==> src/rtl/prog_uart_pkg.sv <==
// Shared types and helpers for the programming-port UART receiver.
package prog_uart_pkg;

    typedef enum logic [2:0] {
        IDLE  = 3'd0,
        START = 3'd1,
        DATA  = 3'd2,
        STOP  = 3'd3,
        BREAK = 3'd4
    } rx_state_e;

    localparam logic [31:0] UART_EMPTY_WORD = 32'hFFFF_FFFF;

    function automatic int baud_div(input int clk, input int baud);
        return clk / baud;
    endfunction

endpackage

==> src/rtl/prog_uart_fifo.sv <==
// Byte FIFO for received UART data; a pop on empty is ignored, a push on full
// lands only when a pop frees the slot on the same edge.
module prog_uart_fifo #(
    parameter int DEPTH = 16
) (
    input  logic                     clk_i,
    input  logic                     rst_i,
    input  logic                     push_i,
    input  logic [7:0]               wr_data_i,
    input  logic                     pop_i,
    output logic [7:0]               rd_data_o,
    output logic                     full_o,
    output logic                     empty_o,
    output logic [$clog2(DEPTH):0]   level_o
);

    localparam int AW = $clog2(DEPTH);
    localparam logic [AW:0] FULL_COUNT = (AW+1)'(DEPTH);

    logic [7:0]    mem [DEPTH];
    logic [AW-1:0] wr_ptr;
    logic [AW-1:0] rd_ptr;
    logic [AW:0]   count;
    logic          do_push;
    logic          do_pop;

    assign empty_o   = (count == '0);
    assign full_o    = (count == FULL_COUNT);
    assign do_pop    = pop_i && !empty_o;
    assign do_push   = push_i && (!full_o || do_pop);
    assign rd_data_o = mem[rd_ptr];
    assign level_o   = count;

    // NOTE: the storage array has no reset; pointers and count alone define which entries are valid.
    always_ff @(posedge clk_i) begin
        if (do_push) begin
            mem[wr_ptr] <= wr_data_i;
        end
    end

    // NOTE: sequential state uses <= so every flop samples the pre-edge values.
    always_ff @(posedge clk_i or posedge rst_i) begin
        if (rst_i) begin
            wr_ptr <= '0;
            rd_ptr <= '0;
            count  <= '0;
        end else begin
            if (do_push) wr_ptr <= wr_ptr + 1'b1;
            if (do_pop)  rd_ptr <= rd_ptr + 1'b1;
            case ({do_push, do_pop})
                2'b10:   count <= count + 1'b1;
                2'b01:   count <= count - 1'b1;
                default: count <= count;
            endcase
        end
    end

endmodule

==> src/rtl/prog_uart_rx.sv <==
// 8N1 receiver feeding a byte FIFO with a poll-style read port that returns
// all-ones when empty, for the RAM UART programmer.
module prog_uart_rx
    import prog_uart_pkg::*;
#(
    parameter int CLK_FREQ   = 100_000_000,
    parameter int BAUD_RATE  = 9600,
    parameter int FIFO_DEPTH = 16
) (
    input  logic                          clk_i,
    input  logic                          rst_i,
    input  logic                          rx_i,
    input  logic                          rd_en_i,
    output logic [31:0]                   rd_data_o,
    input  logic                          clr_i,
    output logic                          overflow_o,
    output logic                          frame_err_o,
    output logic [$clog2(FIFO_DEPTH):0]   level_o
);

    localparam int DIV = baud_div(CLK_FREQ, BAUD_RATE);
    localparam int CW  = $clog2(DIV);
    localparam logic [CW-1:0] HALF_LOAD = CW'(DIV / 2 - 1);
    localparam logic [CW-1:0] FULL_LOAD = CW'(DIV - 1);

    localparam logic [2:0] S_IDLE  = IDLE;
    localparam logic [2:0] S_START = START;
    localparam logic [2:0] S_DATA  = DATA;
    localparam logic [2:0] S_STOP  = STOP;
    localparam logic [2:0] S_BREAK = BREAK;

    logic [1:0]    sync_q;
    logic          rxs;
    logic [2:0]    state_q;
    logic [CW-1:0] cnt_q;
    logic [2:0]    bit_idx_q;
    logic [7:0]    shift_q;
    logic          expire;
    logic          push;
    logic          fe_set;
    logic          ovf_set;
    logic [7:0]    head;
    logic          fifo_full;
    logic          fifo_empty;

    // Reset to the idle level so leaving reset never looks like a start edge.
    always_ff @(posedge clk_i or posedge rst_i) begin
        if (rst_i) sync_q <= 2'b11;
        else       sync_q <= {sync_q[0], rx_i};
    end
    assign rxs    = sync_q[1];
    assign expire = (cnt_q == '0);

    always_ff @(posedge clk_i or posedge rst_i) begin
        if (rst_i) begin
            state_q   <= S_IDLE;
            cnt_q     <= '0;
            bit_idx_q <= '0;
            shift_q   <= '0;
        end else begin
            case (state_q)
                S_IDLE: if (!rxs) begin
                    state_q <= S_START;
                    cnt_q   <= HALF_LOAD;
                end
                S_START: if (!expire) begin
                    cnt_q <= cnt_q - 1'b1;
                end else if (rxs) begin
                    state_q <= S_IDLE;
                end else begin
                    state_q   <= S_DATA;
                    cnt_q     <= FULL_LOAD;
                    bit_idx_q <= '0;
                end
                S_DATA: if (!expire) begin
                    cnt_q <= cnt_q - 1'b1;
                end else begin
                    shift_q[bit_idx_q] <= rxs;
                    cnt_q              <= FULL_LOAD;
                    if (bit_idx_q == 3'd7) state_q <= S_STOP;
                    else                   bit_idx_q <= bit_idx_q + 1'b1;
                end
                S_STOP: if (!expire) begin
                    cnt_q <= cnt_q - 1'b1;
                end else begin
                    state_q <= rxs ? S_IDLE : S_BREAK;
                end
                // A held-low line must return high before another start is accepted.
                S_BREAK: if (rxs) state_q <= S_IDLE;
                default: state_q <= S_IDLE;
            endcase
        end
    end

    // NOTE: every always_comb output gets a default first so no path infers a latch.
    always_comb begin
        push   = 1'b0;
        fe_set = 1'b0;
        if (state_q == S_STOP && expire) begin
            push   = rxs;
            fe_set = !rxs;
        end
    end

    assign ovf_set = push && fifo_full && !rd_en_i;

    prog_uart_fifo #(
        .DEPTH (FIFO_DEPTH)
    ) u_fifo (
        .clk_i     (clk_i),
        .rst_i     (rst_i),
        .push_i    (push),
        .wr_data_i (shift_q),
        .pop_i     (rd_en_i),
        .rd_data_o (head),
        .full_o    (fifo_full),
        .empty_o   (fifo_empty),
        .level_o   (level_o)
    );

    assign rd_data_o = fifo_empty ? UART_EMPTY_WORD : {24'h0, head};

    // Set events take priority over a coincident clear.
    always_ff @(posedge clk_i or posedge rst_i) begin
        if (rst_i) begin
            overflow_o  <= 1'b0;
            frame_err_o <= 1'b0;
        end else begin
            overflow_o  <= ovf_set | (overflow_o  & ~clr_i);
            frame_err_o <= fe_set  | (frame_err_o & ~clr_i);
        end
    end

endmodule
==> config.mk <==
export PLATFORM = ihp-sg13g2
export DESIGN_NAME = prog_uart_rx
export DESIGN_NICKNAME = d
export VERILOG_FILES = /design/src/rtl/prog_uart_pkg.sv /design/src/rtl/prog_uart_fifo.sv /design/src/rtl/prog_uart_rx.sv
export SDC_FILE = /design/constraint.sdc
export NUM_CORES = 1
export LEC_CHECK = 0
export ABC_AREA = 1
export BUFFER_PORTS_ARGS = -buffer_cell sg13g2_buf_2
export CORE_MARGIN = 30
export CORE_UTILIZATION = 60
export CTS_BUF_LIST = sg13g2_buf_4 sg13g2_buf_8 sg13g2_buf_16
export CTS_CLUSTER_DIAMETER = 150
export DETAILED_ROUTE_END_ITERATION = 10
export PLACE_DENSITY = 0.9
export SLEW_MARGIN = 20
export SYNTH_ARGS = -nofsm -noshare
export SYNTH_HDL_FRONTEND = slang
export SYNTH_SLANG_ARGS = --single-unit
==> constraint.sdc <==
create_clock -name clk_i -period 4.85 [get_ports clk_i]
set_input_delay 0.2425 -clock clk_i [delete_from_list [all_inputs] [get_ports clk_i]]
set_output_delay 0.2425 -clock clk_i [all_outputs]
set_load 0.005 [all_outputs]
==> summary.txt, run 1 <==
Placement
  – RePlAce Congestion: approximately 0.46
  – HPWL after DPL: about 22000 um
  – Port bufs: 43
  – # placed instances: 1144

Floorplanning
  – Row cnt: 41
  – Initial Util: between 60% and 70%
  – Die width: between 200 and 250 um
  – Die height: roughly 220 um
  – Die area: 47880 um^2
  – Top Ports: 44
  – Tap cells: 0
  – Core ar.: about 25000 um^2

Global routing
  – Global-route wire length before repair: roughly 47000 um
  – Vias in the first global route: between 7000 and 8000
  – Total track usage: roughly 8.3%
  – Overflow left after global routing: 0
  – Largest net degree at the start of global routing: 17
  – Initial antenna violation count: 0

Layout
  – Number of diodes: 0
  – Fillers: approximately 1000
  – Ratio of cells with drive above 1 in the final layout: 9.023%
  – Fin cells: 1208
  – Area Overhead vs Synth: 19.26%
  – Fin nets: approximately 1200

Yosys
  – Synthesized area per cell: 15.62 um^2
  – Yosys top cell by area: dfrbpq_1
  – Synth top area share: 56.00%
  – Seq cells post-synth: 173
  – Area of the mapped netlist: ~15000 um^2
  – Largest cells by area after synthesis: dfrbpq_1 (56%), o21ai_1 (9.8%), nand2_1 (8.8%)
  – Ys Warns: 1
  – Yosys cell types: 27
  – Post-Syn Instances: 969
  – Sequential area share after synthesis: between 50% and 60%

Detailed routing
  – Antenna-violating nets left: 0
  – Via count: ~7300
  – DRC errors left: 0
  – DR WL Metal3: around 11000 um
  – Initial drt markers: 468
  – DR top layer: Metal4
  – Vias per inst: between 6 and 7
  – Metal4 WL: 1773 um
  – Routed wire length per instance: about 25 um
  – Metal2 WL: 16590 um
  – Initial DRT Pass Iterations: 4
  – WL final: a little under 30000 um

Clock network
  – CTS max path bufs: 3
  – Root Buffer: buf_8
  – Clock Latency Late Sink: 0.38 ns
  – Total CTS buffers: 49
  – Post-CTS Setup Inserts: 0
  – Clock sinks: 173
  – # H-tree levels: 5
  – CTS tree: built
  – # resized after CTS: 0
  – Reg clk slew, reported paths: approximately 0.030 ns

Timing
  – Max-fanout violation count: 1
  – Relative max-transition margin: 86.89%
  – Setup violators final: 0
  – Worst slew pin tran: between 0.3 and 0.4 ns
  – Final min period: about 2.7 ns
  – RSZ-0062 raised after global routing: no
  – Slew Limit Fails: 0
  – Worst clock skew: 0.02080 ns
  – Tcrit/Tclk final: a little under three fifths
  – Final hold violations: 0
  – FMAX: 0.3676 GHz
  – TNS Setup: 0 ns

Critical path
  – Worst setup path category: reg2reg
  – Critical path launch point type: register
  – Crit Path Max Fanout: 8
  – Crit path DAT: between 2 and 3 ns
  – Reg2reg setup slack: between 2 and 2.5 ns
  – Reg2reg path depth: 12
  – FF-to-FF Start: cnt_q[0]$_DFFE_PP0P_
  – RR Endpoint: u_fifo.mem[11][3]$_DFFE_PP_
  – CP endpoint kind: register
  – WP data required: between 5 and 6 ns

Pwr
  – Cell Pwr Density: between 200 and 250 nW/um^2
  – P_leak: around 0.53 uW
  – Worst vdd ir: approximately 6 mV

Run status
  – Failing checks: max-fanout violations
  – Status: finished with violations

Job
  – Max-cap violations: 0

Min path
  – Worst hold path class: in2async
==> per-stage QoR <==
step / power [uW] / hold WS, ns / area, um^2 / setup WS [ns] / util (%)
4_1_cts: 4327 / 0.01108 / 18040 / 2.194 / 73.47
3_5_place_dp: 2859 / 0.1948 / 16440 / 2.271 / 66.98
3_3_place_gp: 2832 / 0.1856 / 16440 / 2.393 / 66.98
2_1_floorplan: 2559 / 0.1836 / 16060 / 2.809 / -
5_1_grt: 4493 / 0.1521 / 18050 / 1.873 / 73.53
6_report: 4329 / 0.1825 / 18050 / 2.129 / 73.53
==> placed cells by master, fill, tap and decap left out, drive strengths merged <==
master and count:
nand4 4, xnor2 8, and2 1, tiehi 128, or2 1, nand3 94, dlygate4sd3 2, nor2 44
a22oi 15, o21ai 164, dfrbpq 173, nor3 18, buf 178, nor2b 4, inv 78, nand2 189
nand2b 64, a21oi 36, a221oi 7
==> synthesized netlist by cell type, drive strengths merged <==
master,instances
nor3,18
inv,65
a22oi,15
xnor2,8
tiehi,1
nand4,4
nand2b,64
a221oi,7
and2,1
nor2,44
o21ai,164
buf,81
or2,1
dfrbpq,173
a21oi,36
nand2,189
nand3,94
nor2b,4
==> final cells by class <==
cell class	instances	area (um^2)	area share, %
Clock inverter	13	70.76	0.3920
Inverter	65	368.3	2.040
Multi-Input combinational cell	649	5657	31.34
Timing Repair Buffer	131	1047	5.800
Sequential cell	173	8475	46.95
Tie cell	128	929.0	5.146
Clock buffer	49	1504	8.332
==> worst max-delay path: stages, from the launching register on <==
cell	delay (ns)
dfrbpq_1	0.19
nor2_2	0.09
nand4_1	0.18
nor3_2	0.14
nand4_1	0.24
nor3_2	0.22
nand3_1	0.25
nor2b_2	0.28
inv_8	0.06
nor3_2	0.22
nand3_1	0.34
buf_1	0.22
o21ai_1	0.13
==> flip-flops by register name, indices dropped and copies added, names as in the netlist <==
name            flops
u_fifo.mem        128
cnt_q              14
shift_q             8
u_fifo.level_o      5
u_fifo.rd_ptr       4
u_fifo.wr_ptr       4
bit_idx_q           3
state_q             3
sync_q              2
frame_err_o         1
overflow_o          1
==> timing repair <==
action / CTS / global route
hold endpoints to repair: 1 / 1
hold buffers: 1 / 1
endpoints found under the setup margin: 0 / 0
==> kinds of logic (layout without fill, tap and decap cells) <==
logic type,Yosys count,in the layout,share of synthesized area (%)
and+or+nand+nor,419,419,22.80
DFF,173,173,56.00
xor gates and xnor gates,8,8,0.7672
AOI/OAI and AO/OA,222,222,13.81
other,1,128,0.04795
buffers and inverters,146,258,6.581
==> layer usage <==
| metal | global-route usage [%] | vias up |
|---|---|---|
| Metal1 | - | 3691 |
| Metal2 | 22.72 | 3330 |
| Metal3 | 11.67 | 312 |
| Metal4 | 0.02724 | 0 |
| Metal5 | 0 | - |
==> worst max path at each step <==
stage / start / end / slack [ns] / cells past startpoint
3_5_place_dp: cnt_q[0]$_DFFE_PP0P_ / u_fifo.mem[0][6]$_DFFE_PP_ / 2.27 / 13
2_1_floorplan: cnt_q[0]$_DFFE_PP0P_ / u_fifo.mem[15][5]$_DFFE_PP_ / 2.81 / 15
6_report: cnt_q[0]$_DFFE_PP0P_ / u_fifo.mem[11][3]$_DFFE_PP_ / 2.13 / 12
4_1_cts: cnt_q[0]$_DFFE_PP0P_ / u_fifo.mem[11][3]$_DFFE_PP_ / 2.19 / 13
3_3_place_gp: cnt_q[0]$_DFFE_PP0P_ / u_fifo.mem[0][2]$_DFFE_PP_ / 2.39 / 13
5_1_grt: cnt_q[0]$_DFFE_PP0P_ / u_fifo.mem[11][3]$_DFFE_PP_ / 1.87 / 13
==> power breakdown <==
part	internal, uW	switching, uW
combinational	288	549
clock	986	471
sequential	2000	38.0
Power figures use the tool's default switching activity.
==> run 2: changes to the inputs <==
- ABC_AREA: 1 -> 0
- CORE_UTILIZATION: 60 -> 55
- PLACE_DENSITY: 0.9 -> 0.87
- clock period: 4.85 -> 2.3 ns (I/O delays scaled with it)
==> run 2 against run 1 <==
The run still ends with max-fanout violations unresolved. Maximum frequency is 31% higher. Area after synthesis is 3.0% higher. Die area is 8.9% higher. Cell area is 1.1% higher. Flip-flop and latch count stayed put. Wire length is 11% lower. Non-clock buffer count is 8 lower. Total power is 110% higher. Global-route usage is 1.4 points lower. Sequential share of layout area is 0.50 points lower. Sequential power is 120% higher. Clock-buffer cell count stayed put. Critical path type unchanged. Critical endpoint is now u_fifo.mem[9][0]$_DFFE_PP_.
==> summary.txt, run 2 <==
Layout
  – Max reg flops: 128 (unchanged)
  – Post-layout util: 65.31% (was 73.53%)
  – Most common cell after layout, fill and taps aside: dfrbpq_1 (was nand2_1)
  – Number of diodes: 0 (unchanged)
  – Ratio of cells with drive above 1 in the final layout: 11.62% (was 9.023%)
  – Biggest regs: u_fifo.mem x128, cnt_q x14, shift_q x8 (unchanged)
  – Most flop-heavy register: u_fifo.mem (unchanged)
  – Commonest non-fill, non-tap cells in the layout: dfrbpq_1 (173), mux2_1 (140), tiehi (128), buf_1 (74), buf_2 (46) (was nand2_1 (183), dfrbpq_1 (173), o21ai_1 (164), tiehi (128), nand3_1 (94))
  – Fin nets: 889 (was 1202)
  – Area Overhead vs Synth: 17.02% (was 19.26%)

Clock network
  – # resized after CTS: 0 (unchanged)
  – CTS tree: built (unchanged)
  – Root Buffer: buf_8 (unchanged)
  – Clock Latency Late Sink: 0.37 ns (was 0.38 ns)
  – # H-tree levels: 5 (unchanged)
  – Clock sinks: 173 (unchanged)
  – Reg clk slew, reported paths: 0.03 ns (about the same)
  – Total CTS buffers: 49 (unchanged)
  – CTS max path bufs: 3 (unchanged)

Floorplanning
  – Die width: 228.4 um (was 218.8 um)
  – Die area: 52160 um^2 (was 47880 um^2)
  – Row cnt: 44 (was 41)
  – Tap cells: 0 (unchanged)
  – Core ar.: 27940 um^2 (was 24550 um^2)
  – Initial Util: 55.81% (was 61.66%)
  – Die height: 228.4 um (was 218.8 um)
  – Top Ports: 44 (unchanged)

Detailed routing
  – Routed wire length per instance: 29.74 um (was 24.62 um)
  – Initial drt markers: 224 (was 468)
  – Via count: 5645 (was 7333)
  – Antenna-violating nets left: 0 (unchanged)
  – Initial DRT Pass Iterations: 4 (unchanged)
  – WL final: 26620 um (was 29740 um)
  – Vias per inst: 6.307 (was 6.070)
  – DRC errors left: 0 (unchanged)

Critical path
  – CP endpoint kind: register (unchanged)
  – Slowest Stage Delay on Critical Path: 0.32 ns (was 0.34 ns)
  – CP delay by family, top: simple AND/OR/NAND/NOR gates (unchanged)
  – Critical path launch point type: register (unchanged)
  – CP Buf/Inv Count: 2 (unchanged)
  – WP depth: 7 (was 12)
  – Critical-path cell list: or4_1 -> or4_1 -> nor3_2 -> buf_8 -> nand4_1 -> buf_1 -> mux2_1 (was nor2_2 -> nand4_1 -> nor3_2 -> nand4_1 -> nor3_2 -> nand3_1 -> nor2b_2 -> inv_8 -> nor3_2 -> nand3_1 -> buf_1 -> o21ai_1)
  – Worst setup path category: reg2reg (unchanged)
  – Crit path DAT: 2.33 ns (was 2.95 ns)
  – Crit Path Max Fanout: 8 (unchanged)
  – FF-to-FF Start: cnt_q[0]$_DFFE_PP0P_ (unchanged)
  – WP data required: 2.55 ns (was 5.08 ns)
  – Worst path slowest cell: or4_1 (was nand3_1)
  – Reg2reg setup slack: 0.22 ns (was 2.13 ns)
  – Most used cell, CP: or4_1 (was nor3_2)
  – RR Endpoint: u_fifo.mem[9][0]$_DFFE_PP_ (was u_fifo.mem[11][3]$_DFFE_PP_)
  – Reg2reg path depth: 7 (was 12)

Global routing
  – Largest net degree at the start of global routing: 17 (unchanged)
  – Vias in the first global route: 5904 (was 7044)
  – Initial antenna violation count: 0 (unchanged)
  – Overflow left after global routing: 0 (unchanged)
  – Global-route wire length before repair: 41180 um (was 46800 um)
  – Total track usage: 6.891% (was 8.302%)

Yosys
  – Count leader, synth: dfrbpq_1 (was nand2_1)
  – Seq cells post-synth: 173 (unchanged)
  – Yosys top cell by area: dfrbpq_1 (unchanged)
  – Synth top area share: 54.35% (was 56.00%)
  – Top FF cell, synth: dfrbpq_1 (unchanged)
  – Synthesized area per cell: 23.07 um^2 (was 15.62 um^2)
  – Ys Warns: 1 (unchanged)
  – Post-Syn Instances: 676 (was 969)
  – Largest cells by area after synthesis: dfrbpq_1 (54%), mux2_1 (16%), mux4_1 (9.3%) (was dfrbpq_1 (56%), o21ai_1 (9.8%), nand2_1 (8.8%))
  – Yosys cell types: 34 (was 27)
  – Sequential area share after synthesis: 54.35% (was 56.00%)
  – Area of the mapped netlist: 15590 um^2 (was 15140 um^2)
  – Synth cell count leaders: dfrbpq_1 (173), mux2_1 (140), buf_1 (69) (was nand2_1 (183), dfrbpq_1 (173), o21ai_1 (164))

Timing
  – Max-fanout violation count: 1 (unchanged)
  – Relative max-transition margin: 83.22% (was 86.89%)
  – Final min period: 2.081 ns (was 2.721 ns)
  – Worst slew pin tran: 0.4206 ns (was 0.3288 ns)
  – RSZ-0062 raised after global routing: no (unchanged)
  – Setup violators final: 0 (unchanged)
  – Slew Limit Fails: 0 (unchanged)
  – WHS: 0.04816 ns (was 0.1825 ns)
  – Final hold violations: 0 (unchanged)
  – FMAX: 0.4806 GHz (was 0.3676 GHz)
  – Tcrit/Tclk final: 90.46% (was 56.09%)
  – TNS Setup: 0 ns (unchanged)
  – Worst clock skew: 0.007339 ns (was 0.02080 ns)

Run status
  – Failing checks: max-fanout violations (unchanged)
  – Status: finished with violations (unchanged)

Pwr
  – Worst vdd ir: 3.873 mV (was 6.134 mV)
  – Sw power: 1634 uW (was 1057 uW)
  – Net Sw Frac: 18.35% (was 24.43%)
  – Pint: 7271 uW (was 3271 uW)
  – Reg power frac: 49.0% (was 47.0%)
  – Cell Pwr Density: 488.1 nW/um^2 (was 239.8 nW/um^2)
  – Combinational share of power: 16.7% (was 19.3%)
  – Clock share of power: 34.3% (was 33.7%)
  – P_leak: 0.7446 uW (was 0.5316 uW)

Placement
  – RePlAce Congestion: 0.5474 (was 0.4582)
  – Port bufs: 43 (unchanged)
  – HPWL after DPL: 19840 um (was 21690 um)

Job
  – Max-cap violations: 0 (unchanged)

Min path
  – Worst hold path class: in2async (unchanged)
run 2: cell types whose count changed after synthesis, sizes merged, moves of 11 or more:
cell | before | now
mux2 | 0 | 140
o21ai | 164 | 27
buf | 81 | 93
nand2 | 189 | 18
a21oi | 36 | 16
mux4 | 0 | 38
inv | 65 | 18
nor2 | 44 | 19
nand4 | 4 | 18
or2 | 1 | 12
nand3 | 94 | 14
nand2b | 64 | 7
run 2: worst max-delay path by stage:
stage	endpoint	slack [ns]	start
global placement	u_fifo.mem[9][1]$_DFFE_PP_	0.37	cnt_q[0]$_DFFE_PP0P_
global route	u_fifo.mem[9][0]$_DFFE_PP_	0.12	cnt_q[0]$_DFFE_PP0P_
finish	u_fifo.mem[9][0]$_DFFE_PP_	0.22	cnt_q[0]$_DFFE_PP0P_
floorplan	u_fifo.mem[10][0]$_DFFE_PP_	0.66	cnt_q[0]$_DFFE_PP0P_
detailed placement	u_fifo.mem[9][6]$_DFFE_PP_	0.27	cnt_q[0]$_DFFE_PP0P_
CTS	u_fifo.mem[9][0]$_DFFE_PP_	0.25	cnt_q[0]$_DFFE_PP0P_
run 2: per-layer routing:
metal | track usage [%] | vias up | routed length [um]
Metal1 | - | 2893 | -
Metal2 | 17.25 | 2592 | 13990
Metal3 | 10.86 | 158 | 11540
Metal4 | 0.1435 | 2 | 1066
Metal5 | 0 | - | 14
run 2: cells by family (layout without fill, tap and decap cells):
logic type | after synthesis | count (layout) | synth area share, %
muxes | 178 | 178 | 25.58
and+or+nand+nor | 138 | 138 | 8.692
buffers and inverters | 111 | 203 | 6.097
other | 1 | 128 | 0.04654
DFF | 173 | 173 | 54.35
xor gates and xnor gates | 13 | 13 | 1.210
AOI/OAI and AO/OA | 62 | 62 | 4.025
run 2: power by group through the flow:
stage / logic (uW) / registers [uW] / clock network (uW)
6_report: 1490 / 4370 / 3050
5_1_grt: 1570 / 4380 / 3210
4_1_cts: 1500 / 4370 / 3070
3_5_place_dp: 1490 / 4400 / 0
3_3_place_gp: 1470 / 4400 / 0
2_1_floorplan: 1270 / 4320 / 0
run 2: final cells by class:
cell class	instances	area, um^2
Clock buffer	49	1504
Clock inverter	13	70.76
Fill cell	1206	9694
Inverter	18	97.98
Multi-Input combinational cell	391	6160
Sequential cell	173	8475
Tie cell	128	929.0
Timing Repair Buffer	123	1011
run 2: worst reg2reg max path: stages, from the launching register on:
cell,delay [ns]
dfrbpq_1,0.23
or4_1,0.32
or4_1,0.28
nor3_2,0.30
buf_8,0.17
nand4_1,0.27
buf_1,0.22
mux2_1,0.17
run 2: timing repair:
action,in CTS,in global routing
hold buffers,2,0
setup buffers,0,0
endpoints found under the hold margin,3,0
run 2: through the flow:
stage / setup WS [ns] / instances / area (um^2) / total power (uW)
after floorplan: 0.6649 / 803 / 16510 / 5596
after global placement: 0.3727 / 831 / 16640 / 5868
after detailed placement: 0.2738 / 831 / 16640 / 5889
after CTS: 0.2478 / 895 / 18250 / 8935
after global routing: 0.1242 / 895 / 18250 / 9155
final: 0.2195 / 895 / 18250 / 8906
==> run 3: changes to the inputs <==
- SYNTH_HIERARCHICAL: not set -> 1
==> run 3 against run 2 <==
The flow still finishes with violations (max-fanout violations). Die area about the same. Maximum frequency increased by 0.52%. Clock skew increased by 0.0078 ns. Global-route usage decreased by 0.15 points. Wire length decreased by 1.8%. Largest power group unchanged.
==> summary.txt, run 3 <==
Run status
  – Status: finished with violations (unchanged)
  – Failing checks: max-fanout violations (unchanged)

Detailed routing
  – Routed wire length per instance: 27.90 um (was 29.74 um)
  – DR top layer: Metal5 (unchanged)
  – Metal4 WL: 636 um (was 1066 um)
  – Vias per inst: 6.140 (was 6.307)
  – Initial DRT Pass Iterations: 4 (unchanged)
  – Antenna-violating nets left: 0 (unchanged)
  – DR WL Metal3: 10920 um (was 11540 um)
  – Metal2 WL: 14560 um (was 13990 um)
  – Initial drt markers: 313 (was 224)
  – Via count: 5753 (was 5645)
  – DRC errors left: 0 (unchanged)
  – WL final: 26140 um (was 26620 um)

Clock network
  – Total CTS buffers: 49 (unchanged)
  – Clock Latency Late Sink: 0.38 ns (was 0.37 ns)
  – Reg clk slew, reported paths: 0.03 ns (about the same)
  – CTS tree: built (unchanged)
  – Clock sinks: 173 (unchanged)
  – # H-tree levels: 5 (unchanged)
  – Root Buffer: buf_8 (unchanged)
  – CTS max path bufs: 3 (unchanged)

Floorplanning
  – Row cnt: 44 (unchanged)
  – Die area: 52150 um^2 (was 52160 um^2)
  – Initial Util: 55.80% (was 55.81%)
  – Core ar.: 27940 um^2 (unchanged)
  – Top Ports: 44 (unchanged)
  – Die width: 228.4 um (about the same)
  – Tap cells: 0 (unchanged)
  – Die height: 228.4 um (about the same)

Global routing
  – Initial antenna violation count: 0 (unchanged)
  – Overflow left after global routing: 0 (unchanged)
  – Vias in the first global route: 5971 (was 5904)
  – Global-route wire length before repair: 40750 um (was 41180 um)
  – Largest net degree at the start of global routing: 17 (unchanged)
  – Total track usage: 6.742% (was 6.891%)

Yosys
  – Post-Syn Instances: 719 (was 676)
  – Area of the mapped netlist: 15590 um^2 (about the same)
  – Count leader, synth: dfrbpq_1 (unchanged)
  – Yosys top cell by area: dfrbpq_1 (unchanged)
  – Ys Warns: 4 (was 1)
  – Seq cells post-synth: 173 (unchanged)
  – Synthesized area per cell: 21.68 um^2 (was 23.07 um^2)
  – Synth top area share: 54.36% (was 54.35%)
  – Synth cell count leaders: dfrbpq_1 (173), mux2_1 (138), buf_1 (53), o21ai_1 (53), nor2_1 (35) (was dfrbpq_1 (173), mux2_1 (140), buf_1 (69))
  – Yosys cell types: 33 (was 34)
  – Largest cells by area after synthesis: dfrbpq_1 (54%), mux2_1 (16%), mux4_1 (6.4%) (was dfrbpq_1 (54%), mux2_1 (16%), mux4_1 (9.3%))
  – Sequential area share after synthesis: 54.36% (was 54.35%)
  – Top FF cell, synth: dfrbpq_1 (unchanged)

Job
  – Max-cap violations: 0 (unchanged)

Critical path
  – CP endpoint kind: register (unchanged)
  – Critical path launch point type: register (unchanged)
  – Crit path DAT: 2.33 ns (about the same)
  – Crit Path Max Fanout: 8 (unchanged)
  – Reg2reg path depth: 8 (was 7)
  – Worst setup path category: reg2reg (unchanged)
  – WP data required: 2.56 ns (was 2.55 ns)

Timing
  – Final setup margin: 0.2303 ns (was 0.2195 ns)
  – RSZ-0062 raised after global routing: no (unchanged)
  – WHS: 0.06977 ns (was 0.04816 ns)
  – Slew Limit Fails: 0 (unchanged)
  – Setup violators final: 0 (unchanged)
  – Relative max-transition margin: 83.23% (was 83.22%)
  – Final hold violations: 0 (unchanged)
  – Final min period: 2.070 ns (was 2.081 ns)
  – Tcrit/Tclk final: 89.99% (was 90.46%)
  – TNS Setup: 0 ns (unchanged)
  – Max-fanout violation count: 1 (unchanged)
  – Worst clock skew: 0.01510 ns (was 0.007339 ns)
  – FMAX: 0.4832 GHz (was 0.4806 GHz)
  – Worst slew pin tran: 0.4204 ns (was 0.4206 ns)

Placement
  – Port bufs: 43 (unchanged)
  – HPWL after DPL: 19230 um (was 19840 um)
  – Place WS: 0.1309 ns (was 0.2738 ns)
  – RePlAce Congestion: 0.5305 (was 0.5474)

Pwr
  – Pint: 7270 uW (was 7271 uW)
  – Net Sw Frac: 20.66% (was 18.35%)
  – Overall Power: 9164 uW (was 8906 uW)
  – Cell Pwr Density: 503.6 nW/um^2 (was 488.1 nW/um^2)
  – Combinational share of power: 18.7% (was 16.7%)
  – Reg power frac: 47.8% (was 49.0%)
  – Worst vdd ir: 4.387 mV (was 3.873 mV)
  – P_leak: 0.7352 uW (was 0.7446 uW)
  – Sw power: 1893 uW (was 1634 uW)
  – Clock share of power: 33.5% (was 34.3%)

Layout
  – Area Overhead vs Synth: 16.71% (was 17.02%)
  – Ratio of cells with drive above 1 in the final layout: 11.10% (was 11.62%)
  – Post-layout util: 65.12% (was 65.31%)
  – Commonest non-fill, non-tap cells in the layout: dfrbpq_1 (173), mux2_1 (138), tiehi (128), buf_1 (62), o21ai_1 (53) (was dfrbpq_1 (173), mux2_1 (140), tiehi (128), buf_1 (74), buf_2 (46))
  – Number of diodes: 0 (unchanged)
  – Most flop-heavy register: u_fifo/mem (was u_fifo.mem)
  – Most common cell after layout, fill and taps aside: dfrbpq_1 (unchanged)
  – Fin nets: 931 (was 889)
  – Max reg flops: 128 (unchanged)
  – Biggest regs: u_fifo/mem x128, cnt_q x14, shift_q x8 (was u_fifo.mem x128, cnt_q x14, shift_q x8)

Min path
  – Worst hold path class: in2async (unchanged)
==> run 3: changes by cell type in the layout (fill, tap and decap cells not counted), sizes merged, moves of 7 or more <==
cell    delta
nand3b     +7
buf       -12
mux4      -12
nand2b    +16
o21ai     +26
nand2      +9
nand4     -10
nand3      +7
nor2      +16
==> run 3: worst paths after layout <==
check	start	slack, ns	to
setup / recovery	cnt_q[5]$_DFFE_PP0P_	0.23	u_fifo/mem[1][7]$_DFFE_PP_
setup reg to reg	cnt_q[5]$_DFFE_PP0P_	0.23	u_fifo/mem[1][7]$_DFFE_PP_
hold reg to reg	sync_q[0]$_DFF_PP1_	0.19	sync_q[1]$_DFF_PP1_
min in group clk_i	rd_en_i	0.10	u_fifo/level_o[1]$_DFFE_PP0P_
max in group asynchronous	rst_i	1.70	cnt_q[9]$_DFFE_PP0P_
hold / removal	rst_i	0.07	u_fifo/level_o[2]$_DFFE_PP0P_
==> run 3: per-stage QoR <==
step                cells  instance area (um^2)
floorplan             846                 16510
global placement      873                 16580
detailed placement    873                 16580
CTS                   937                 18190
global route          937                 18200
finish                937                 18200
==> run 3: layout make-up <==
type                    instances  area (um^2)
clock buffers                  49         1504
clock inverters                13        70.76
fillers                      1264         9745
inverters                      19        103.4
multi-input cells             444         6205
flip-flops and latches        173         8475
tie cells                     128        929.0
repair buffers                111        909.0
==> run 3: cell families after synthesis <==
group / after synthesis / synth area share, %
and+or+nand+nor: 178 / 10.53
DFF: 173 / 54.36
muxes: 164 / 22.41
buffers and inverters: 101 / 5.854
AOI/OAI and AO/OA: 94 / 6.049
xor gates and xnor gates: 8 / 0.7448
other: 1 / 0.04655
==> run 3: critical path, cell delays in order, from the launching register on <==
cell      delay, ns
dfrbpq_1       0.20
or4_1          0.26
nor4_2         0.16
nand4_1        0.24
nor2_2         0.21
inv_1          0.17
nor3_2         0.17
nand2b_1       0.33
mux2_1         0.21
==> run 3: power groups by stage <==
stage	Clock [uW]	Sequential (uW)	Combinational, uW
after floorplan	0	4340	1370
after global placement	0	4400	1680
after detailed placement	0	4410	1720
after CTS	3090	4380	1730
after global routing	3230	4390	1870
final	3070	4380	1720
==> run 3: layer usage <==
layer   vias up  track usage [%]
Metal3      122            10.19
Metal1     3000                -
Metal2     2629            17.48
Metal5        -                0
Metal4        2          0.09285
==> run 3: what timing repair did <==
item                                    4_1_cts  5_1_grt
gates resized for setup                       0        2
hold buffers                                  2        0
endpoints found under the hold margin         3        0
setup buffers                                 0        0
endpoints found under the setup margin        0       40
